$ cat src/rtl/pwm_fade_seq.sv
// pwm_fade_seq: four-channel triangle ("breathing") duty sequencer.
// Channels start a quarter period apart. The pattern advances only on PWM
// period boundaries, after STEP_DIV ticks have been seen. All outputs are
// taken straight from flops.
module pwm_fade_seq #(
   parameter int PERIOD   = 100,
   parameter int DUTY_W   = 8,
   parameter int STEP     = 1,
   parameter int STEP_DIV = 4
) (
   input  logic                  clk,
   input  logic                  rst_in,
   input  logic                  en_in,
   input  logic                  sync_in,
   input  logic                  period_tick_in,
   output logic [4*DUTY_W-1:0]   duty_out,
   output logic [3:0]            dir_out,
   output logic                  update_out
);

   localparam int              PS_W     = (STEP_DIV > 1) ? $clog2(STEP_DIV) : 1;
   localparam int              XW       = DUTY_W + 1;
   localparam logic [PS_W-1:0] PS_LAST  = PS_W'(STEP_DIV - 1);
   localparam logic [XW-1:0]   PERIOD_X = XW'(PERIOD);
   localparam logic [XW-1:0]   STEP_X   = XW'(STEP);

   // Starting duty of a channel: a quarter period per channel index.
   function automatic logic [DUTY_W-1:0] init_duty(input int ch);
      return DUTY_W'((ch * PERIOD) / 4);
   endfunction

   // Next duty after one step. One extra bit of headroom so the
   // comparisons never wrap; endpoints clamp to PERIOD and 0.
   function automatic logic [DUTY_W-1:0] step_duty(input logic [DUTY_W-1:0] duty,
                                                   input logic              up);
      logic [XW-1:0] wide;
      wide = {1'b0, duty};
      if (up)
         step_duty = (wide + STEP_X >= PERIOD_X) ? PERIOD_X[DUTY_W-1:0]
                                                 : DUTY_W'(wide + STEP_X);
      else
         step_duty = (wide <= STEP_X) ? '0 : DUTY_W'(wide - STEP_X);
   endfunction

   // Next direction after one step: flips only on the step that reaches an
   // endpoint, so each endpoint is held for exactly one step.
   function automatic logic step_dir(input logic [DUTY_W-1:0] duty,
                                     input logic              up);
      logic [XW-1:0] wide;
      wide = {1'b0, duty};
      if (up)
         step_dir = !(wide + STEP_X >= PERIOD_X);
      else
         step_dir = (wide <= STEP_X);
   endfunction

   logic [DUTY_W-1:0] duty_q [4];
   logic [DUTY_W-1:0] duty_d [4];
   logic [3:0]        dir_q, dir_d;
   logic [PS_W-1:0]   ps_q, ps_d;
   logic              upd_q, upd_d;

   // Next state: sync wins over a step; disabling clears the prescaler and
   // freezes the pattern.
   always_comb begin
      ps_d  = ps_q;
      dir_d = dir_q;
      upd_d = 1'b0;
      for (int i = 0; i < 4; i++) duty_d[i] = duty_q[i];
      if (sync_in) begin
         for (int i = 0; i < 4; i++) duty_d[i] = init_duty(i);
         dir_d = '1;
         ps_d  = '0;
         upd_d = 1'b1;
      end else if (!en_in) begin
         ps_d = '0;
      end else if (period_tick_in) begin
         if (ps_q == PS_LAST) begin
            ps_d  = '0;
            upd_d = 1'b1;
            for (int i = 0; i < 4; i++) begin
               duty_d[i] = step_duty(duty_q[i], dir_q[i]);
               dir_d[i]  = step_dir(duty_q[i], dir_q[i]);
            end
         end else begin
            ps_d = ps_q + 1'b1;
         end
      end
   end

   // State registers; reset loads the starting pattern immediately.
   always_ff @(posedge clk or posedge rst_in) begin
      if (rst_in) begin
         for (int i = 0; i < 4; i++) duty_q[i] <= init_duty(i);
         dir_q <= '1;
         ps_q  <= '0;
         upd_q <= 1'b0;
      end else begin
         for (int i = 0; i < 4; i++) duty_q[i] <= duty_d[i];
         dir_q <= dir_d;
         ps_q  <= ps_d;
         upd_q <= upd_d;
      end
   end

   for (genvar g = 0; g < 4; g++) begin : g_pack
      assign duty_out[g*DUTY_W +: DUTY_W] = duty_q[g];
   end

   assign dir_out    = dir_q;
   assign update_out = upd_q;

endmodule

$ cat config.mk
export PLATFORM = ihp-sg13g2
export DESIGN_NAME = pwm_fade_seq
export DESIGN_NICKNAME = d
export VERILOG_FILES = /design/src/rtl/pwm_fade_seq.sv
export SDC_FILE = /design/constraint.sdc
export NUM_CORES = 1
export LEC_CHECK = 0
export BUFFER_PORTS_ARGS = -buffer_cell sg13g2_buf_1
export CAP_MARGIN = 20
export CORE_MARGIN = 18
export CORE_UTILIZATION = 45
export CTS_BUF_LIST = sg13g2_buf_16
export DETAILED_ROUTE_END_ITERATION = 10
export PLACE_DENSITY = 0.64
export REMOVE_ABC_BUFFERS = 1
export SLEW_MARGIN = 20
export SYNTH_ARGS = -nofsm -noshare
export SYNTH_HDL_FRONTEND = slang
export SYNTH_SLANG_ARGS = --single-unit
$ cat constraint.sdc
create_clock -name clk -period 1.1 [get_ports clk]
set_input_delay 0 -clock clk [delete_from_list [all_inputs] [get_ports clk]]
set_output_delay 0 -clock clk [all_outputs]
set_load 0.02 [all_outputs]
### After elaboration in Yosys (flattened, before gate mapping)

Index checks and enable logic that the tools add are counted.

* flip-flop bits (word level): 39
* latch bits: 0
* bits in writable memories: 0
* ROM bits: 0
* bits of input ports: 5
* output and inout bits: 37
* logic and storage cells: 66
* memories: 0

* $add $sub $neg: 9
* multipliers: 0
* divide/modulo/power cells: 0
* $lt $le $gt $ge: 8
* eq/ne operators: 2
* shift operators: 0
* multiplexer cells: 32
* bitwise gates (word level): 0
* reductions and logical operators: 8

Operator list (count)
* 2-to-1 mux 32 bit: 4
* 2-to-1 mux 8 bit: 12
* adder 8 x 1 -> 9 bit, second input constant: 4
* >= comparator 9 x 7 -> 1 bit, second input constant: 4
* <= comparator 8 x 1 -> 1 bit, second input constant: 4
* subtractor 8 x 1 -> 8 bit, second input constant: 4
* 2-to-1 mux 4 bit: 4
* 2-to-1 mux 1 bit: 8
* 2-to-1 mux 2 bit: 4
* nonzero test 2 bit: 3
* logical NOT 1 bit: 4
* inequality test 3 x 1 -> 1 bit, second input constant: 1
* AND reduction 3 bit: 1
* adder 2 x 1 -> 2 bit, second input constant: 1
* equality test 2 bit, second input constant: 1

### Depth between registers and ports, before layout

Gate-level depths: netlist of run 1.

* depth in word-level cells: 8
* depth in mapped cells: 8

### Worst setup path after synthesis of run 1

Ideal clock, no wire load.

* path kind: reg-to-reg
* start point: register duty_q (netlist bit duty_out[9])
* end point: register duty_q (netlist bit duty_out[14])
* arrival time: 0.947 ns
* required time: 0.972 ns
* slack: 0.025 ns
* stages on the path, launching flop included: 7
* clock period less this slack: 1.075 ns
* path through: dfrbpq_1 > buf_8 > nor2b_2 > nand4_1 > o21ai_1 > nand3_1 > a22oi_1

* cells in the longest elaborated chain, start to end: 8
* elaborated cells on any way between the ends: 11
* those cells by class: add/sub: 2; order compare: 2; mux: 7

RTL lines
* start: declaration: RTL line 57 `logic [DUTY_W-1:0] duty_q [4];`
* adder 8 x 1 -> 9 bit: RTL line 39 `step_duty = (wide + STEP_X >= PERIOD_X) ? PERIOD_X[DUTY_W-1:0]`
* >= comparator 9 x 7 -> 1 bit: RTL line 39
* 2-to-1 mux 8 bit: RTL line 39
* 2-to-1 mux 8 bit (*): RTL line 38 `if (up)`
* 2-to-1 mux 32 bit (*): RTL line 78 `if (ps_q == PS_LAST) begin`
* 2-to-1 mux 32 bit (*): RTL line 77 `end else if (period_tick_in) begin`
* 2-to-1 mux 32 bit (*): RTL line 75 `end else if (!en_in) begin`
* 2-to-1 mux 32 bit (*): RTL line 70 `if (sync_in) begin`

Mark *: on every way between the ends. The rest lies on a longest branch, timed or not. The select of a mux whose other input is x is not followed.
A chain may end at the register's enable or synchronous reset.

### Worst setup path after layout of run 1

* start point: register duty_q (netlist bit duty_out[19])
* end point: register duty_q (netlist bit duty_out[21])

Same word-level chain as after synthesis.

==> metrics.md, run 1 <==
| Metric | Value |
|---|---|
| CP delay by family, top | `simple AND/OR/NAND/NOR gates` |
| Min-Delay Path Class | `in2reg` |
| Die area | `0.0216 mm2` |
| Worst Path Buf+Inv | `1` |
| Fin util | `0.559` |
| Tcrit/Tclk final | `0.962` |
| Max clock buf depth | `2` |
| Fmax | `0.945 GHz` |
| Worst Setup End Kind | `register` |
| Via density | `6.41` |
| Min Tclk post-route | `1060 ps` |
| CP Launch Type | `register` |
| DRT iter0 DRCs | `309` |
| Number of stages on the worst setup path | `6` |
| Worst slew margin relative to its limit | `0.904` |
| Worst-path clk slew | `20 ps` |
| DRC | `0` |
| Slew Limit Fails | `0` |
| Drt pass-1 iters | `4` |
| Metal4 routed WL | `692 um` |
| Most used DFF post-synth | `dfrbpq_1` |
| Hpwl dp | `9440 um` |
| Critical path data arrival time | `1090 ps` |
| Status | `finished clean` |
| Die X | `147 um` |
| Seq/Total Area, Yosys | `0.345` |
| Most common cell in the synthesized netlist | `o21ai_1` |
| Nets | `536` |
| Row cnt | `29` |
| Synth cell types | `36` |
| Number of synthesized register bits | `39` |
| Slowest CP cell | `dfrbpq_2` |
| Dpl ws | `-11.5 ps` |
| Vias after detailed routing | `3,397` |
| # diodes | `0` |
| Setup TNS | `0 ps` |
| Worst-Skew Late Latency | `160 ps` |
| Routed len/inst | `23.9 um` |
| Largest area contributor in the netlist | `dfrbpq_1` |
| # Taps | `0` |
| Flop-to-flop setup slack | `40 ps` |
| Slowest Stage Delay on Critical Path | `210 ps` |
| Port bufs | `41` |
| Synth-to-Final Area Change | `22.0%` |
| Hold Buf Count CTS | `0` |
| Root Buffer | `buf_16` |
| First-pass GRT wire length | `20,100 um` |
| Mapped Area | `0.00554 mm2` |
| Global route overflow | `0` |
| Yosys warns | `1` |
| Fin. Hold Viols | `0` |
| Largest net degree at the start of global routing | `9` |
| Design Power | `3.75 mW` |
| Fillers | `703` |
| Setup CP Type | `reg2reg` |
| Top-area cell type share of the netlist area | `0.345` |
| Reg2Reg Depth | `6` |
| DRT Metal2 WL | `6650 um` |
| Synthesized area per cell | `13.8 um2` |
| Pleak | `364 nW` |
| Top cells by count, synth | `o21ai_1 (59), dfrbpq_1 (39), inv_1 (33), nor2_1 (32), nand2_1 (30)` |
| Die H | `147 um` |
| Setup Viol. Count Final | `0` |
| CP required | `1140 ps` |
| Crit path max fanout | `7` |
| Metal3 Wirelength | `5290 um` |
| Max-fanout violation count | `0` |
| Final Cell Area | `0.00676 mm2` |
| Initial Util | `0.458` |
| Cell Chain, Critical Path | `nand2b_2, buf_1, nor3_2, mux2_1, a22oi_1, o21ai_1` |
| Detail Route Antenna Nets | `0` |
| Share of cells above drive strength 1 | `0.149` |
| Post-Route WL | `12,700 um` |
| Ports | `42` |
| H-tree lvl count | `3` |
| Synth area leaders | `dfrbpq_1 (34%), o21ai_1 (9.7%), nand3_1 (4.7%)` |
| Hold depth | `3` |
| Peak supply drop | `11.2 mV` |
| Core area | `0.0121 mm2` |
| Final WS setup | `42.3 ps` |
| RSZ-0062 raised after global routing | `yes` |
| Global Route Usage Sum | `0.0793` |
| CTS tree | `done` |
| Number of global-route vias before repair | `3,225` |
| Skew final | `1.51 ps` |
| Power Density | `555 mW/mm2` |
| Initial antenna violation count | `0` |
| CTS buffer count | `9` |
| Mapped Cells | `402` |
| Max cap viols | `0` |
| Placed instance area | `0.00611 mm2` |
| GPL Wtd Cong | `0.476` |
| Sink Count | `39` |
| Slew @ Worst Pin | `241 ps` |
[tightest hold or removal path, stage by stage]
cell and delay [ps]:
buf_1 80, buf_2 110, nor3_1 40
[report_power, final]
group / internal, mW / switching (mW) / total [mW]
clock: 1.19 / 0.476 / 1.67
sequential: 1.94 / 0.00972 / 1.95
combinational: 0.0457 / 0.0857 / 0.131
[placed cells by master, fill, tap and decap left out, types with 6 or more instances in the layout]
cell,n
nor2_1,29
inv_1,32
buf_2,22
and3_1,6
nand2b_1,10
a21oi_1,15
or2_1,7
nand3_1,29
nand4_1,11
buf_16,9
nand2_1,30
nor3_1,13
and2_1,9
o21ai_1,59
nor2_2,6
nand3b_1,7
dfrbpq_2,14
buf_1,113
dfrbpq_1,25
a22oi_1,19
a221oi_1,6
a21o_1,7
nor4_2,8
[routing by layer]
metal | part of all wire | track usage
Metal5 | 0.0020 | 0
Metal4 | 0.055 | 0
Metal3 | 0.42 | 0.120
Metal2 | 0.53 | 0.209
[final timing paths]
path | end | from
max in group asynchronous | duty_out[30]$_DFFE_PP1P_ | rst_in
worst max-delay path | duty_out[21]$_DFFE_PP1P_ | duty_out[19]$_DFFE_PP0P_
min in group asynchronous | update_out$_DFF_PP0_ | rst_in
worst max register to register | duty_out[21]$_DFFE_PP1P_ | duty_out[19]$_DFFE_PP0P_
worst min-delay path | duty_out[7]$_DFFE_PP0P_ | sync_in
worst min register to register | duty_out[15]$_DFFE_PP0P_ | duty_out[15]$_DFFE_PP0P_
[cell families after synthesis]
family / Yosys count / synth area share
flip-flops: 39 / 0.345
buffers and inverters: 54 / 0.103
AND/OR/NAND/NOR: 191 / 0.330
multiplexers: 2 / 0.00655
XOR/XNOR: 9 / 0.0236
AO/OA/AOI/OAI: 107 / 0.192
[registers in the layout, indices dropped and copies added, names as in the netlist]
register    cells
ps_q            2
update_out      1
duty_out       32
dir_out         4
[metrics by stage]
stage	instances	hold slack (ps)
6_report	530	106
5_1_grt	530	125
4_1_cts	517	98.3
3_5_place_dp	507	264
3_3_place_gp	507	253
2_1_floorplan	381	58.1
[repair_timing]
action | in CTS | in global routing
resized for setup | 2 | 37
gates cloned | 0 | 0
endpoints found under the setup margin | 3 | 27
pin swaps | 0 | 17
setup buffers | 0 | 13
[cell type report]
type | instances | area [um2] | area share
sequential | 39 | 1940 | 0.286
inverter | 33 | 183 | 0.0271
multi-input combinational | 309 | 3140 | 0.465
timing repair buffer | 139 | 1090 | 0.161
clock buffer | 9 | 408 | 0.0604
clock inverter | 1 | 5.44 | 0.000805
(Power assumes the default switching activity.)
==> run 2: changes to the inputs <==
- clock period: 1.1 -> 1.4 ns (I/O delays scaled with it)
==> metrics.md, run 2 (synthesis gave the netlist of run 1 again) <==
| Metric | Value |
|---|---|
| H-tree lvl count | `3 (unchanged)` |
| Number of global-route vias before repair | `3,065 (-5.0%)` |
| Ports | `42 (unchanged)` |
| Routed len/inst | `24.8 um (+3.8%)` |
| Number of flip-flops in the largest register | `32 (unchanged)` |
| Worst Setup End Kind | `register` |
| Skew final | `3.87 ps (+2.36 ps)` |
| CP required | `1440 ps (+300 ps)` |
| GPL Wtd Cong | `0.474 (-0.40%)` |
| Setup CP Type | `reg2reg` |
| Worst-path clk slew | `20 ps (about the same)` |
| Slew Limit Fails | `0 (unchanged)` |
| Hold depth | `2 (-1)` |
| Slowest CP cell | `a221oi_1` |
| Crit path max fanout | `8 (+1)` |
| Commonest non-fill, non-tap cells in the layout | `buf_1 (77), o21ai_1 (59), dfrbpq_1 (39), inv_1 (34), nor2_1 (32)` |
| Design Power | `2.94 mW (-22%)` |
| Root Buffer | `buf_16` |
| Global Route Usage Sum | `0.0772 (-0.00205)` |
| Power Density | `474 mW/mm2 (-15%)` |
| Peak supply drop | `5.37 mV (-52%)` |
| Status | `finished clean` |
| Post-Route WL | `11,800 um (-6.9%)` |
| Share of cells above drive strength 1 | `0.0632 (-0.0859)` |
| Fin. Hold Viols | `0 (unchanged)` |
| Die H | `147 um (unchanged)` |
| Worst-Skew Late Latency | `160 ps (about the same)` |
| Detail Route Antenna Nets | `0 (unchanged)` |
| Max cap viols | `0 (unchanged)` |
| Drt pass-1 iters | `4 (unchanged)` |
| Crit path capture | `duty_out[22]$_DFFE_PP0P_` |
| Hold Buf Count CTS | `0 (unchanged)` |
| CP startpoint | `duty_out[19]$_DFFE_PP0P_` |
| Min Tclk post-route | `1280 ps (+218 ps)` |
| Hpwl dp | `9020 um (-4.5%)` |
| Fmax | `0.784 GHz (-17%)` |
| Max clock buf depth | `2 (unchanged)` |
| Post-CTS setup buffer count | `0 (unchanged)` |
| Slew @ Worst Pin | `325 ps (+84.6 ps)` |
| Die X | `147 um (unchanged)` |
| Die area | `0.0216 mm2 (unchanged)` |
| Worst slew margin relative to its limit | `0.870 (-0.0337)` |
| Sink Count | `39 (unchanged)` |
| Worst R2R End | `duty_out[22]$_DFFE_PP0P_` |
| Cell Chain, Critical Path | `nor2_1, nand4_1, a221oi_1, nor4_1, or3_1` |
| Row cnt | `29 (unchanged)` |
| Global route overflow | `0 (unchanged)` |
| Flop-to-flop setup slack | `120 ps (+80 ps)` |
| CP Launch Type | `register` |
| Tcrit/Tclk final | `0.911 (-0.0506)` |
| Largest net degree at the start of global routing | `9 (unchanged)` |
| Initial antenna violation count | `0 (unchanged)` |
| RSZ-0062 raised after global routing | `no` |
| Critical path data arrival time | `1320 ps (+230 ps)` |
| CTS tree | `done` |
| First-pass GRT wire length | `19,300 um (-3.9%)` |
| # diodes | `0 (unchanged)` |
| Min-Delay Path Class | `in2reg` |
| Setup Viol. Count Final | `0 (unchanged)` |
| # Taps | `0 (unchanged)` |
| Core area | `0.0121 mm2 (unchanged)` |
| Max-fanout violation count | `0 (unchanged)` |
| CTS buffer count | `9 (unchanged)` |
| Synth-to-Final Area Change | `11.9%` |
| Setup TNS | `0 ps (unchanged)` |
| Worst R2R Start | `duty_out[19]$_DFFE_PP0P_` |
| DRT iter0 DRCs | `225 (-27%)` |
| Nets | `481 (-10%)` |
| Post-cts gate resize count | `0 (-2)` |
| Initial Util | `0.458 (unchanged)` |
| Reg2Reg Depth | `5 (-1)` |
| Port bufs | `41 (unchanged)` |
| Vias after detailed routing | `3,150 (-7.3%)` |
| DRC | `0 (unchanged)` |
| Leading cell type in the layout, fill and taps excluded | `buf_1` |
| Pleak | `391 nW (+7.3%)` |
| Slowest Stage Delay on Critical Path | `250 ps (+40 ps)` |
| Via density | `6.63 (+3.5%)` |
==> run 2: changes by cell type in the layout (fill, tap and decap cells not counted), sizes merged <==
cell  previous run  this run
buf            148        93
==> run 2: worst min path at each step <==
stage                               from                       to  slack, ps
after floorplan                  sync_in  duty_out[7]$_DFFE_PP0P_         60
after global placement    period_tick_in      ps_q[0]$_DFFE_PP0P_        230
after detailed placement           en_in      ps_q[0]$_DFFE_PP0P_        240
after CTS                          en_in      ps_q[0]$_DFFE_PP0P_         60
after global routing             sync_in  duty_out[7]$_DFFE_PP0P_         80
final                            sync_in  duty_out[7]$_DFFE_PP0P_         70
==> run 2: power by group <==
part,switching [mW],internal [mW],total (mW)
combinational,0.0604,0.0301,0.0906
sequential,0.00944,1.53,1.54
clock,0.378,0.934,1.31
total,0.448,2.49,2.94
==> run 2: area by class of cell <==
class                           count  area [um2]
Fill cell                         736        5900
Timing Repair Buffer               84         642
Multi-Input combinational cell    309        3060
Clock buffer                        9         408
Sequential cell                    39        1910
Inverter                           33         180
Clock inverter                      1        5.44
==> run 2: routing by layer <==
layer	wire (um)	track usage	vias to the layer above	part of all wire
Metal4	378	0.000860	0	0.032
Metal3	5140	0.118	84	0.44
Metal5	0	0	-	0
Metal2	6270	0.200	1458	0.53
Metal1	-	-	1608	-
==> run 2: through the flow <==
stage	worst slack (ps)	utilization	hold slack (ps)	cell area, um2	instances
after floorplan	116	-	58.1	5150	381
after global placement	245	0.479	229	5790	465
after detailed placement	196	0.479	241	5790	465
after CTS	162	0.513	56.3	6210	475
after global routing	48.6	0.513	84.0	6210	475
final	125	0.513	69.6	6210	475
==> run 2: critical path, delay by kind of cell (launching register included) <==
kind,cells,cell delay (ps)
flops,1,240
simple gates,4,660
compound gates,1,250
